===== config.mk =====
export PLATFORM = asap7
export DESIGN_NAME = mp_add_sub_seq
export DESIGN_NICKNAME = d
export VERILOG_FILES = /design/src/rtl/mp_add_sub_seq.sv
export SDC_FILE = /design/constraint.sdc
export NUM_CORES = 1
export LEC_CHECK = 0
export BUFFER_PORTS_ARGS = -buffer_cell BUFx2_ASAP7_75t_R
export CORE_MARGIN = 0.5
export CORE_UTILIZATION = 52
export CORNER = TC
export CTS_CLUSTER_DIAMETER = 25
export CTS_CLUSTER_SIZE = 30
export DETAILED_ROUTE_END_ITERATION = 6
export GPL_TIMING_DRIVEN = 0
export PLACE_DENSITY = 0.84
export SLEW_MARGIN = 40
export SYNTH_ARGS = -nofsm -noshare
export SYNTH_HDL_FRONTEND = slang
export SYNTH_HIERARCHICAL = 1
export SYNTH_MINIMUM_KEEP_SIZE = 0
export SYNTH_SLANG_ARGS = --single-unit

===== constraint.sdc =====
# times in ps, capacitances in fF
create_clock -name clk -period 566 [get_ports clk]
set_clock_uncertainty 20 [all_clocks]
set_input_delay 56.6 -clock clk [delete_from_list [all_inputs] [get_ports clk]]
set_output_delay 56.6 -clock clk [all_outputs]
set_load 2 [all_outputs]

===== src/rtl/mp_add_sub_seq.sv =====
// Multi-precision add/subtract of 8*NBYTES-bit operands through one 8-bit CLA, one byte per cycle, LSB first.
// Latency: accept on edge E, out_valid rises on edge E+NBYTES; one operation per NBYTES+2 cycles at best.
// Backpressure: in_ready low in RUN/DONE; result, cout, v, zero held in DONE until out_ready.
//
// Ports: clk, rst_n (async active-low); request side in_valid/in_ready/sub/cin/x/y;
//        result side out_valid/out_ready/result/cout/v, plus zero when MP_ADD_SUB_SEQ_ZERO_EN is defined.
// Optional feature macro: MP_ADD_SUB_SEQ_ZERO_EN (sticky all-zero result flag on port zero).

// 8-bit carry look-ahead adder-subtractor: s = a + (b ^ {8{sub}}) + (cin | sub).
// Every carry is expanded as a flat generate/propagate sum of products from the byte carry-in.
module claAddSub8 (
    input  logic [7:0] a,
    input  logic [7:0] b,
    input  logic       sub,
    input  logic       cin,
    output logic [7:0] s,
    output logic       cout,
    output logic       v
);
    logic [7:0] bb;
    logic [7:0] g;
    logic [7:0] p;
    logic       c0;
    logic [8:1] c;
    logic       acc;
    logic       term;

    always_comb begin
        bb   = b ^ {8{sub}};
        g    = a & bb;
        p    = a ^ bb;
        c0   = cin | sub;
        c    = '0;
        acc  = 1'b0;
        term = 1'b0;
        for (int i = 0; i < 8; i++) begin
            // carry-in propagated through bits 0..i
            acc = c0;
            for (int k = 0; k <= i; k++) begin
                acc = acc & p[k];
            end
            // generate at bit j propagated through bits j+1..i
            for (int j = 0; j <= i; j++) begin
                term = g[j];
                for (int k = j + 1; k <= i; k++) begin
                    term = term & p[k];
                end
                acc = acc | term;
            end
            c[i+1] = acc;
        end
        s    = p ^ {c[7:1], c0};
        cout = c[8];
        // signed overflow: carry into the MSB differs from carry out of it
        v    = c[8] ^ c[7];
    end
endmodule

module mp_add_sub_seq #(
    parameter int NBYTES = 4
) (
    input  logic                clk,
    input  logic                rst_n,
    input  logic                in_valid,
    output logic                in_ready,
    input  logic                sub,
    input  logic                cin,
    input  logic [8*NBYTES-1:0] x,
    input  logic [8*NBYTES-1:0] y,
    output logic                out_valid,
    input  logic                out_ready,
    output logic [8*NBYTES-1:0] result,
    output logic                cout,
    output logic                v
`ifdef MP_ADD_SUB_SEQ_ZERO_EN
   ,output logic                zero
`endif
);
    localparam int W  = 8 * NBYTES;
    localparam int IW = $clog2(NBYTES);
    localparam logic [IW-1:0] LAST_IDX = IW'(NBYTES - 1);

    typedef enum logic [1:0] {
        IDLE = 2'd0,
        RUN  = 2'd1,
        DONE = 2'd2
    } state_t;

    state_t          state_q,  state_d;
    logic [IW-1:0]   idx_q,    idx_d;
    logic            carry_q,  carry_d;
    logic [W-1:0]    x_q,      x_d;
    logic [W-1:0]    y_q,      y_d;     // already XORed with sub at accept
    logic [W-1:0]    result_q, result_d;
    logic            cout_q,   cout_d;
    logic            v_q,      v_d;

    logic [7:0]      add_a;
    logic [7:0]      add_b;
    logic [7:0]      add_s;
    logic            add_cout;
    logic            add_v;

    // Subtraction is fully encoded at accept (inverted y, carry forced to 1),
    // so the shared adder always runs in add mode.
    claAddSub8 u_cla (
        .a    (add_a),
        .b    (add_b),
        .sub  (1'b0),
        .cin  (carry_q),
        .s    (add_s),
        .cout (add_cout),
        .v    (add_v)
    );

    always_comb begin
        add_a = x_q[idx_q*8 +: 8];
        add_b = y_q[idx_q*8 +: 8];
    end

`ifdef MP_ADD_SUB_SEQ_ZERO_EN
    logic zero_q, zero_d;
`endif

    always_comb begin
        state_d  = state_q;
        idx_d    = idx_q;
        carry_d  = carry_q;
        x_d      = x_q;
        y_d      = y_q;
        result_d = result_q;
        cout_d   = cout_q;
        v_d      = v_q;
`ifdef MP_ADD_SUB_SEQ_ZERO_EN
        zero_d   = zero_q;
`endif
        case (state_q)
            IDLE: begin
                if (in_valid) begin
                    x_d     = x;
                    y_d     = y ^ {W{sub}};
                    carry_d = sub | cin;
                    idx_d   = '0;
`ifdef MP_ADD_SUB_SEQ_ZERO_EN
                    zero_d  = 1'b1;
`endif
                    state_d = RUN;
                end
            end
            RUN: begin
                result_d[idx_q*8 +: 8] = add_s;
                carry_d                = add_cout;
`ifdef MP_ADD_SUB_SEQ_ZERO_EN
                zero_d                 = zero_q & (add_s == 8'h00);
`endif
                if (idx_q == LAST_IDX) begin
                    cout_d  = add_cout;
                    v_d     = add_v;
                    state_d = DONE;
                end else begin
                    idx_d = idx_q + IW'(1);
                end
            end
            DONE: begin
                if (out_ready) begin
                    state_d = IDLE;
                end
            end
            default: begin
                state_d = IDLE;
            end
        endcase
    end

    always_ff @(posedge clk or negedge rst_n) begin
        if (!rst_n) begin
            state_q  <= IDLE;
            idx_q    <= '0;
            carry_q  <= 1'b0;
            x_q      <= '0;
            y_q      <= '0;
            result_q <= '0;
            cout_q   <= 1'b0;
            v_q      <= 1'b0;
        end else begin
            state_q  <= state_d;
            idx_q    <= idx_d;
            carry_q  <= carry_d;
            x_q      <= x_d;
            y_q      <= y_d;
            result_q <= result_d;
            cout_q   <= cout_d;
            v_q      <= v_d;
        end
    end

`ifdef MP_ADD_SUB_SEQ_ZERO_EN
    always_ff @(posedge clk or negedge rst_n) begin
        if (!rst_n) begin
            zero_q <= 1'b1;
        end else begin
            zero_q <= zero_d;
        end
    end

    assign zero = zero_q;
`endif

    assign in_ready  = (state_q == IDLE);
    assign out_valid = (state_q == DONE);
    assign result    = result_q;
    assign cout      = cout_q;
    assign v         = v_q;
endmodule

# Word level (Yosys, flattened, before mapping)
# Index checks and enable logic that the tools add are counted.
# word_totals
regBits,103
input_bits,70
output_inout_bits,36
wordCells,116
# op_classes
add_sub_neg,2
eq_ne,7
n_shift,4
n_mux,10
bitwise_logic,78
n_reduce_logical,7
# ops
operator,n
$shiftx A32 B6 Y8,2
$or A1 B1 Y1,37
$and A1 B1 Y1,36
$neg A5 Y34,1
$shift A8 B34 Y32 const A,1
$shiftx A8 B34 Y32,1
$bwmux W32,1
$xor A32 B32 Y32,1
$xor A8 B8 Y8,2
$mux W2,5
$and A8 B8 Y8,1
$ne A2 B2 Y1 const B,3
$pmux W2 S3,1
$reduce_and A2 Y1,3
$reduce_and A3 Y1,2
$eq A2 B2 Y1 const B,2
$pmux W2 S2,1
$add A2 B1 Y2 const B,1
$eq A2 B1 Y1 const B,1
$logic_not A2 Y1,1
$ne A2 B1 Y1 const B,1
$pmux W1 S2,1
$reduce_bool A2 Y1,1
$mux W1,1
$xor A1 B1 Y1,1

# Longest topological paths before layout
# Gate-level depths: netlist of the first run.
# logic_depth
ltp_word,19
ltp_mapped,22
depth_no_buf,20

# Hierarchy
# Netlist of the first run, hierarchy kept.
# modules_own_cells
module,instances,cells_per_inst,area_per_inst_um2,seq_area_each_um2
mp_add_sub_seq,1,553,80.744,39.045
claAddSub8,1,50,5.453,0.000

# Least setup slack after synthesis of the first run
# Ideal clock, no wire load.
# synth_path
path_kind,register -> register
from,register idx_q[0]
to,register result_q[15] (netlist: result[15])
setup_ps,19.7
arrival_ps,596.0
required_ps,526.3
setup_slack_ps,-69.6
stages_incl_launch_ff,20
n_path_buf,2
period_less_slack_ps,635.6
path_cell_list,DFFASRHQNx1 > BUFx3 > BUFx2 > OA211x2 > AO21x1 > XOR2x2 > FAx1 > INVx1 > FAx1 > INVx1 > FAx1 > INVx1 > FAx1 > AO221x1 > AO32x1 > FAx1 > FAx1 > INVx1 > AND5x1 > AO21x1
# synth_via
elab_chain_len,19
word_cells_on_any_way,65
cone_classes,add/sub: 1; shift: 4; mux: 1; bitwise: 59
# synth_rtl
element,line_no,rtl
start: declaration,90,"logic [IW-1:0] idx_q, idx_d;"
start signal: assignment,187,idx_q <= idx_d;
$shiftx A32 B6 Y8 *,118,add_b = y_q[idx_q*8 +: 8];
via add_b[0],99,logic [7:0] add_b;
$xor A8 B8 Y8,31,p = a ^ bb;
$and A1 B1 Y1 (7 in series),40,acc = acc & p[k];
$or A1 B1 Y1 * (7 in series),48,acc = acc | term;
$xor A8 B8 Y8 *,52,"s = p ^ {c[7:1], c0};"
via add_s[7],100,logic [7:0] add_s;
$shiftx A8 B34 Y32 *,151,result_d[idx_q*8 +: 8] = add_s;
$bwmux W32 *,151,
end signal: assignment,191,result_q <= result_d;
end: declaration,94,"logic [W-1:0] result_q, result_d;"
# The timed path passes the listed nets; every way through them passes the cells marked *.
# A chain may end at the register's enable or synchronous reset.

# Final worst setup path of the first run
# layout_path
from,register idx_q[0]
to,register result_q[23] (netlist: result[23])
# The elaborated chain is that of the path after synthesis.

==> reports/qor.csv, run 1 <==
metric;value;unit
Crit path required time;596;ps
Initial Util;53.1;%
Cell Area, Synth;86.2;sq um
failing checks;setup timing;
CTS root buf;BUFx4;
CTS tree;built;
CORE AREA;162;sq um
placed cell area;102;sq um
Placement Setup Slack;-113;ps
Fin Hold WS;4.07;ps
post-DP HPWL;1320;um
Clock Tree Buf Depth;2;
GR Util M3;24.3;%
Area Growth Syn to Fin;24.1;%
Tcrit/Tclk final;115;%
cell taking the most area after synthesis;DFFASRHQNx1;
Die Area;192;sq um
DRC Markers;0;
Max Cap Viol;0;
DR vias;6197;
input/output buffers;104;
FILL cells;850;
Site Rows;47;
r2r startpoint;idx_q[0]$_DFFE_PN0P_;
# diodes;0;
GRT overflow;0;
Skew-Pair Late Insertion Delay;68;ps
CTS Buf Count;9;
Avg WL per Cell;1.80;um
antenna-violating nets left;0;
critical path class;reg -> reg;
syn avg cell area;0.143;sq um
clock-pin slew on the worst setup and hold paths;28;ps
Leakage;73.2;nW
worst-path fanout max;10;
Total GRT Usage;11.3;%
worst min-delay path endpoint;x_q[30]$_DFFE_PN0P_;
Overall Power;1.51;mW
Final Util;65.9;%
H-tree depth;3;
status;complete, but fails checks;
max-slew violations;0;
DR pass1 iterations;4;
hold wc startpoint;x[30];
PD cells;14200;nW/um^2
layout cell share with drive strength beyond 1;40.9;%
Die Span Y;13.9;um
worst setup margin;-86.8;ps
die width;13.9;um
largest net degree at the start of global routing;48;
CTS sink cnt;103;
top-count cell post-synth;DFFASRHQNx1;
RSZ-0062 raised after global routing;true;
Yosys cell types;34;
top area cells in the synthesized netlist;DFFASRHQNx1 45%, AO21x1 7.4%, NAND2x1 5.3%;
GPL Wtd Cong;0.601;
vias per inst;6.48;
final critical-path required period;653;ps
most instantiated cells after synthesis;103 x DFFASRHQNx1, 86 x INVx1, 73 x AO21x1;
Reg-to-Reg End;result[23]$_DFFE_PN0P_;
synthesized flop and latch total;103;
max_slew headroom;75.7;%
FF-to-FF path depth;19;
top_reg_cell synth;DFFASRHQNx1;
sequential area share after synthesis;45.3;%
WHS Path Cells;3;
Iter 0 DRT Violations;164;
Startpoint Class;register;
number of I/O pins;106;
Worst VDD drop;5.07;mV
grt peak-use layer;M2;
M2 track demand over resource;25.6;%
final hold vios;0;
final instance area;107;sq um
asr flop ratio synth;100;%
Yosys top cell area share;45.3;%
Worst-Margin Slew;77.6;ps
Reg2Reg Setup Slack;-87;ps
Final Setup Violations;19;
f_max;1.53;GHz
layout net count;937;
yosys synthesis warning count;33;
Hold Path Class;in -> reg;
vias in the first global route;5860;
DRT Wirelength;1720;um
grt M4 use;2.03;%
Worst EP arrival;682;ps
CP Capture Type;register;
first-pass GRT wire length;2730;um
Gate Count Post-Synth;603;
==> per-layer routing <==
layer	wire length, um	part of all wire [%]
M7	0	0
M4	200	12
M6	0	0
M3	903	52
M2	569	33
M5	50	2.9
==> worst max-delay path: stages, from the launching register on <==
cell	delay (ps)
DFFASRHQNx1	80
BUFx6f	33
BUFx6f	24
AO21x1	25
AO21x1	24
XOR2x2	29
FAx1	21
INVx1	18
FAx1	24
INVx1	19
FAx1	24
INVx1	19
FAx1	40
AO221x1	33
AO32x1	29
FAx1	29
FAx1	49
INVx1	27
AND5x1	44
AO21x1	18
==> placed cells by master (no fill, tap or decap), types with 2 or more instances in the layout <==
| master | n |
|---|---|
| OA211x2 | 19 |
| XOR2x2 | 22 |
| BUFx2 | 145 |
| INVx1 | 85 |
| AO21x1 | 73 |
| NOR2x1 | 32 |
| OR4x1 | 4 |
| BUFx4f | 2 |
| XNOR2x2 | 19 |
| BUFx4 | 9 |
| INVx4 | 2 |
| AOI21x1 | 3 |
| FAx1 | 7 |
| BUFx3 | 25 |
| AND4x1 | 10 |
| INVx2 | 3 |
| BUFx24 | 2 |
| OA21x2 | 35 |
| OR3x1 | 5 |
| AND5x1 | 24 |
| AND2x2 | 20 |
| BUFx6f | 10 |
| BUFx12f | 5 |
| TIEHIx1 | 103 |
| NAND2x1 | 52 |
| DFFASRHQNx1 | 103 |
| TIELOx1 | 3 |
| AO21x2 | 28 |
==> cell type report <==
| class | instances | area, sq um | share of cell area (%) |
|---|---|---|---|
| Buffer | 46 | 5.23 | 4.89 |
| Clock buffer | 11 | 1.17 | 1.09 |
| Clock inverter | 3 | 0.248 | 0.232 |
| Inverter | 88 | 3.89 | 3.64 |
| Multi-Input combinational cell | 363 | 38.5 | 36.0 |
| Sequential cell | 103 | 39.0 | 36.5 |
| Tap cell | 94 | 2.74 | 2.56 |
| Tie cell | 106 | 4.64 | 4.33 |
| Timing Repair Buffer | 143 | 11.4 | 10.7 |
==> sequential cells by signal (all words and copies together) (netlist names) <==
| signal | flops |
|---|---|
| v | 1 |
| state_q | 2 |
| y_q | 32 |
| result | 32 |
| carry_q | 1 |
| idx_q | 2 |
| cout | 1 |
| x_q | 32 |
==> kinds of logic after synthesis <==
kind of cell | after synthesis | share of synthesized area [%]
xor+xnor | 41 | 7.63
simple gates | 153 | 16.9
compound gates | 162 | 18.4
flops | 103 | 45.3
other cells | 2 | 0.101
fa+ha+maj | 7 | 1.66
buf+inv | 135 | 9.95
==> what timing repair did <==
item / in CTS / in global routing
setup buffers: 12 / 1
endpoints found under the hold margin: 31 / 5
pin swaps: 8 / 5
setup endpoints to repair: 19 / 19
gates cloned: 0 / 0
gates resized for setup: 12 / 0
hold buffers: 19 / 5
==> per-stage QoR <==
step / setup TNS (ps) / cells
after floorplan: -427 / 707
after global placement: -1229 / 905
after detailed placement: -1266 / 907
after CTS: -756 / 951
after global routing: -1305 / 957
final: -914 / 957
==> how the worst max path moves through the flow <==
stage | slack (ps) | startpoint | cells past startpoint | endpoint
2_1_floorplan | -62 | idx_q[0]$_DFFE_PN0P_ | 19 | result[15]$_DFFE_PN0P_
3_3_place_gp | -110 | idx_q[0]$_DFFE_PN0P_ | 19 | result[23]$_DFFE_PN0P_
3_5_place_dp | -113 | idx_q[0]$_DFFE_PN0P_ | 19 | result[23]$_DFFE_PN0P_
4_1_cts | -87 | idx_q[0]$_DFFE_PN0P_ | 19 | result[23]$_DFFE_PN0P_
5_1_grt | -109 | idx_q[0]$_DFFE_PN0P_ | 19 | result[23]$_DFFE_PN0P_
6_report | -87 | idx_q[0]$_DFFE_PN0P_ | 19 | result[23]$_DFFE_PN0P_
==> where the power goes <==
part	internal [mW]	switching [mW]	leakage, nW
clock	0.0389	0.0676	1.66
combinational	0.494	0.495	53.5
sequential	0.365	0.0536	18.1
Power figures use the tool's default switching activity.
==> inputs of run 2 (changes only) <==
--- a/config.mk
+++ b/config.mk
@@ -7,13 +7,14 @@
 export LEC_CHECK = 0
 export BUFFER_PORTS_ARGS = -buffer_cell BUFx2_ASAP7_75t_R
 export CORE_MARGIN = 0.5
-export CORE_UTILIZATION = 52
+export CORE_UTILIZATION = 25
 export CORNER = TC
 export CTS_CLUSTER_DIAMETER = 25
 export CTS_CLUSTER_SIZE = 30
 export DETAILED_ROUTE_END_ITERATION = 6
 export GPL_TIMING_DRIVEN = 0
-export PLACE_DENSITY = 0.84
+export PLACE_DENSITY = 0.51
+export SKIP_CTS_REPAIR_TIMING = 1
 export SLEW_MARGIN = 40
 export SYNTH_ARGS = -nofsm -noshare
 export SYNTH_HDL_FRONTEND = slang
==> reports/qor.csv, run 2 (same netlist as run 1, synthesis figures left out) <==
metric;value;unit;change
vias per inst;6.01;;was 6.48
CTS sink cnt;103;;unchanged
die width;19.6;um;was 13.9 um
final hold vios;0;;unchanged
final instance area;110;sq um;was 107 sq um
Startpoint Class;register;;unchanged
Fin Hold WS;2.23;ps;was 4.07 ps
Hold Path Class;in -> reg;;unchanged
RSZ-0062 raised after global routing;true;;unchanged
worst-path fanout max;9;;was 10
Initial Util;25.3;%;was 53.1%
Site Rows;68;;was 47
critical path class;reg -> reg;;unchanged
worst setup margin;-98.2;ps;was -86.8 ps
status;complete, but fails checks;;unchanged
most frequent cells in the layout;163 x BUFx2, 103 x DFFASRHQNx1, 103 x TIEHIx1;;was 145 x BUFx2, 103 x DFFASRHQNx1, 103 x TIEHIx1
CP Capture Type;register;;unchanged
max-slew violations;0;;unchanged
Avg WL per Cell;1.99;um;was 1.80 um
failing checks;setup timing;;unchanged
H-tree depth;3;;unchanged
Tcrit/Tclk final;117;%;was 115%
post-DP HPWL;1550;um;was 1320 um
layout net count;954;;was 937
CTS Buf Count;9;;unchanged
Worst VDD drop;5.52;mV;was 5.07 mV
DRT Wirelength;2030;um;was 1720 um
Final Util;32.4;%;was 65.9%
clock-pin slew on the worst setup and hold paths;31;ps;was 28 ps
register area;39.0;sq um;unchanged
f_max;1.51;GHz;was 1.53 GHz
number of I/O pins;106;;unchanged
CORE AREA;340;sq um;was 162 sq um
max_slew headroom;72.1;%;was 75.7%
Crit path required time;598;ps;was 596 ps
Worst EP arrival;696;ps;was 682 ps
placed cell area;103;sq um;was 102 sq um
final critical-path required period;664;ps;was 653 ps
layout cell share with drive strength beyond 1;42.7;%;was 40.9%
Reg2Reg Setup Slack;-98;ps;was -87 ps
DR vias;6118;;was 6,197
antenna-violating nets left;0;;unchanged
Total GRT Usage;6.49;%;was 11.3%
placed cell count;949;;was 907
Worst-Margin Slew;89.1;ps;was 77.6 ps
DR pass1 iterations;3;;was 4
DRC Markers;0;;unchanged
GRT overflow;0;;unchanged
PD cells;14000;nW/um^2;was 14,200 nW/um^2
Leakage;74.6;nW;was 73.2 nW
Die Span Y;19.6;um;was 13.9 um
GPL Wtd Cong;0.526;;was 0.601
Clock Tree Buf Depth;2;;unchanged
leading cell type in the layout, fill and taps excluded;BUFx2;;unchanged
input/output buffers;104;;unchanged
Area Growth Syn to Fin;28.0;%;was 24.1%
vias in the first global route;5627;;was 5,860
CTS tree;built;;unchanged
TNS Setup;-951;ps;was -914 ps
Max Cap Viol;0;;unchanged
# diodes;0;;unchanged
Iter 0 DRT Violations;115;;was 164
largest net degree at the start of global routing;44;;was 48
Finished Layout Cells;1018;;was 957
first-pass GRT wire length;3050;um;was 2730 um
Die Area;383;sq um;was 192 sq um
Skew-Pair Late Insertion Delay;70;ps;was 68 ps
footprint of the multi-input gates;39.4;sq um;was 38.5 sq um
Final Setup Violations;19;;unchanged
CTS root buf;BUFx4;;unchanged
FILL cells;1667;;was 850
-- run 2: cell count changes in the layout (fill, tap and decap cells not counted), sizes merged --
| cell | delta |
|---|---|
| BUF | +17 |
| INV | +2 |
-- run 2: metal layers --
layer / vias up / wire length, um / global-route usage [%]
M1: 2396 / - / -
M2: 3363 / 868 / 15.4
M3: 302 / 975 / 13.0
M4: 57 / 132 / 1.86
M5: 0 / 53 / 1.43
M6: 0 / 0 / 0
M7: - / 0 / 0
-- run 2: power breakdown --
part | internal, mW | switching [mW] | total, mW
logic | 0.491 | 0.517 | 1.01
clock network | 0.0417 | 0.0739 | 0.116
registers | 0.365 | 0.0516 | 0.417
-- run 2: worst paths after layout --
kind | startpoint | endpoint | cells after the start
worst max register to register | idx_q[0]$_DFFE_PN0P_ | result[15]$_DFFE_PN0P_ | 19
worst min-delay path | out_ready | state_q[1]$_DFFE_PN0P_ | 4
max in group asynchronous | rst_n | state_q[0]$_DFFE_PN0P_ | 4
worst min register to register | result[10]$_DFFE_PN0P_ | result[10]$_DFFE_PN0P_ | 1
worst max-delay path | idx_q[0]$_DFFE_PN0P_ | result[15]$_DFFE_PN0P_ | 19
min in group asynchronous | rst_n | result[13]$_DFFE_PN0P_ | 4
-- run 2: area by class of cell --
class                   count  area share [%]
plain buffers              47            4.75
clock buffers              11            1.08
clock inverters             5           0.344
inverters                  88            3.53
multi-input cells         363            35.7
flip-flops and latches    103            35.4
well taps                 136            3.60
tie cells                 106            4.20
repair buffers            159            11.4
-- run 2: stage by stage --
stage | setup slack (ps) | total power [mW]
after floorplan | -61.9 | 1.19
after global placement | -119 | 1.36
after detailed placement | -120 | 1.37
after CTS | -127 | 1.48
after global routing | -128 | 1.61
final | -98.2 | 1.54
-- run 2: worst max-delay path, stage by stage (launching register included) --
cell and delay [ps]:
DFFASRHQNx1 82, BUFx6f 34, BUFx12f 22, OA211x2 31
AO21x1 24, XOR2x2 29, FAx1 20, INVx1 18
FAx1 24, INVx1 18, FAx1 24, INVx1 19
FAx1 42, AO221x1 33, AO32x1 31, FAx1 32
FAx1 48, INVx1 28, AND5x1 44, AO21x1 17
==> inputs of run 3 (changes only) <==
--- a/config.mk
+++ b/config.mk
@@ -6,6 +6,7 @@
 export NUM_CORES = 1
 export LEC_CHECK = 0
 export BUFFER_PORTS_ARGS = -buffer_cell BUFx2_ASAP7_75t_R
+export CORE_ASPECT_RATIO = 0.6
 export CORE_MARGIN = 0.5
 export CORE_UTILIZATION = 25
 export CORNER = TC
@@ -21,3 +22,4 @@
 export SYNTH_HIERARCHICAL = 1
 export SYNTH_MINIMUM_KEEP_SIZE = 0
 export SYNTH_SLANG_ARGS = --single-unit
+export TNS_END_PERCENT = 50
==> reports/qor.csv, run 3 (same netlist as run 1, synthesis figures left out) <==
metric;value;unit;change
status;complete, but fails checks;;unchanged
failing checks;setup timing;;unchanged
final instance area;110;sq um;about the same
CTS sink cnt;103;;unchanged
TNS Setup;-1139;ps;was -951 ps
Skew-Pair Late Insertion Delay;58;ps;was 70 ps
Area Growth Syn to Fin;27.1;%;was 28.0%
slowest stage cell on the critical path;DFFASRHQNx1;;unchanged
CTS root buf;BUFx8;;was BUFx4
f_max;1.48;GHz;was 1.51 GHz
GPL Wtd Cong;0.536;;was 0.526
Final Setup Violations;19;;unchanged
GRT overflow;0;;unchanged
Iter 0 DRT Violations;165;;was 115
Reg power frac;26.1;%;was 27.0%
M3 WL post-DR;863;um;was 975 um
first-pass GRT wire length;3210;um;was 3050 um
layout net count;939;;was 954
Crit path required time;586;ps;was 598 ps
vias per inst;6.71;;was 6.01
CORE AREA;342;sq um;was 340 sq um
most frequent cells in the layout;137 x BUFx2, 103 x DFFASRHQNx1, 103 x TIEHIx1;;was 163 x BUFx2, 103 x DFFASRHQNx1, 103 x TIEHIx1
Hold Path Class;in -> reg;;unchanged
max-slew violations;0;;unchanged
Initial Util;25.2;%;was 25.3%
footprint of the multi-input gates;39.1;sq um;was 39.4 sq um
die width;25.0;um;was 19.6 um
final critical-path required period;677;ps;was 664 ps
FILL cells;1652;;was 1,667
worst-path cell chain;BUFx6f -> BUFx12f -> NOR2x2 -> AO21x1 -> AO21x1 -> XOR2x2 -> FAx1 -> INVx1 -> FAx1 -> INVx1 -> FAx1 -> INVx1 -> FAx1 -> BUFx3 -> AO21x1 -> AO32x1 -> FAx1 -> FAx1 -> INVx1 -> AND5x1 -> AO21x1;;was BUFx6f -> BUFx12f -> OA211x2 -> AO21x1 -> XOR2x2 -> FAx1 -> INVx1 -> FAx1 -> INVx1 -> FAx1 -> INVx1 -> FAx1 -> AO221x1 -> AO32x1 -> FAx1 -> FAx1 -> INVx1 -> AND5x1 -> AO21x1
DRC Markers;0;;unchanged
largest net degree at the start of global routing;30;;was 44
crit path buf inv count;7;;was 6
Die Area;384;sq um;was 383 sq um
FF-to-FF path depth;21;;was 19
Die Span Y;15.4;um;was 19.6 um
Worst-Margin Slew;126;ps;was 89.1 ps
CP Depth;21;;was 19
PD cells;14700;nW/um^2;was 14,000 nW/um^2
Clock Tree Buf Depth;2;;unchanged
routed wl M4;212;um;was 132 um
wl on M2;1090;um;was 868 um
Overall Power;1.62;mW;was 1.54 mW
CP Capture Type;register;;unchanged
Startpoint Class;register;;unchanged
DR pass1 iterations;3;;unchanged
clock power share;9.9;%;was 7.5%
switching share of power;40.8;%;was 41.7%
Avg WL per Cell;2.30;um;was 1.99 um
Tcrit/Tclk final;120;%;was 117%
vias in the first global route;5469;;was 5,627
Reg2Reg Setup Slack;-111;ps;was -98 ps
Placement Setup Slack;-139;ps;was -120 ps
Worst EP arrival;696;ps;about the same
critical path's top delay family;adder cells;;unchanged
Site Rows;53;;was 68
CTS Buf Count;9;;unchanged
Leakage;76.3;nW;was 74.6 nW
layout cell share with drive strength beyond 1;41.6;%;was 42.7%
Max Cap Viol;0;;unchanged
DRT Wirelength;2240;um;was 2030 um
Internal;956;uW;was 898 uW
antenna-violating nets left;0;;unchanged
placed cell area;103;sq um;about the same
Critical Path Max Stage Delay;72;ps;was 82 ps
Worst path most repeated cell;FAx1;;unchanged
H-tree depth;3;;unchanged
DR vias;6525;;was 6,118
leading cell type in the layout, fill and taps excluded;BUFx2;;unchanged
post-DP HPWL;1710;um;was 1550 um
RSZ-0062 raised after global routing;true;;unchanged
critical path class;reg -> reg;;unchanged
max_slew headroom;60.7;%;was 72.1%
worst-path fanout max;7;;was 9
Final Util;32.0;%;was 32.4%
Total GRT Usage;7.15;%;was 6.49%
# diodes;0;;unchanged
number of I/O pins;106;;unchanged
P_sw;660;uW;was 643 uW
final hold vios;0;;unchanged
clock-pin slew on the worst setup and hold paths;19;ps;was 31 ps
CTS tree;built;;unchanged
input/output buffers;104;;unchanged
Worst VDD drop;6.25;mV;was 5.52 mV
register area;39.0;sq um;unchanged
worst setup margin;-111;ps;was -98.2 ps
WHS Path Cells;2;;was 4
Comb pwr share;64.0;%;was 65.5%
[run 3: cell types whose count changed in the layout (fill, tap and decap cells not counted), sizes merged]
| cell | delta |
|---|---|
| INV | -4 |
| BUF | -11 |
[run 3: metal layers]
layer,track usage [%],vias up,part of all wire (%)
M1,-,2367,-
M2,20.0,3689,49
M3,10.9,402,39
M4,2.85,67,9.5
M5,1.74,0,3.0
M6,0,0,0
M7,0,-,0
[run 3: per-stage QoR]
step	hold WS, ps	cells
finish	3.72	973
global route	0.279	973
CTS	-24.3	936
detailed placement	40.2	920
global placement	40.2	917
floorplan	15.4	707
[run 3: worst reg2reg max path, stage by stage, from the launching register on]
cell,delay [ps]
DFFASRHQNx1,72
BUFx6f,31
BUFx12f,20
NOR2x2,9
AO21x1,30
AO21x1,25
XOR2x2,29
FAx1,22
INVx1,19
FAx1,24
INVx1,19
FAx1,24
INVx1,19
FAx1,37
BUFx3,30
AO21x1,16
AO32x1,32
FAx1,34
FAx1,53
INVx1,30
AND5x1,47
AO21x1,19
[run 3: power groups by stage]
stage	Clock (mW)	Combinational, mW	Sequential (mW)
2_1_floorplan	0	0.772	0.418
3_3_place_gp	0	0.942	0.428
3_5_place_dp	0	0.952	0.427
4_1_cts	0.162	0.954	0.422
5_1_grt	0.169	1.08	0.428
6_report	0.159	1.03	0.422
[run 3: layout make-up]
type / instances / area share [%]
multi-input combinational: 363 / 35.7
clock buffer: 15 / 2.26
clock inverter: 1 / 0.0798
tie: 106 / 4.23
timing repair buffer: 146 / 10.8
inverter: 88 / 3.58
buffer: 45 / 4.91
sequential: 103 / 35.6
tap: 106 / 2.82
[run 3: path summary, 6_finish.rpt]
path                                        start                endpoint
max                          idx_q[0]$_DFFE_PN0P_  result[15]$_DFFE_PN0P_
min                                         x[23]     x_q[23]$_DFFE_PN0P_
max reg2reg                  idx_q[0]$_DFFE_PN0P_  result[15]$_DFFE_PN0P_
min reg2reg                result[10]$_DFFE_PN0P_  result[10]$_DFFE_PN0P_
max in group asynchronous                   rst_n      x_q[1]$_DFFE_PN0P_
min in group asynchronous                   rst_n     y_q[11]$_DFFE_PN0P_
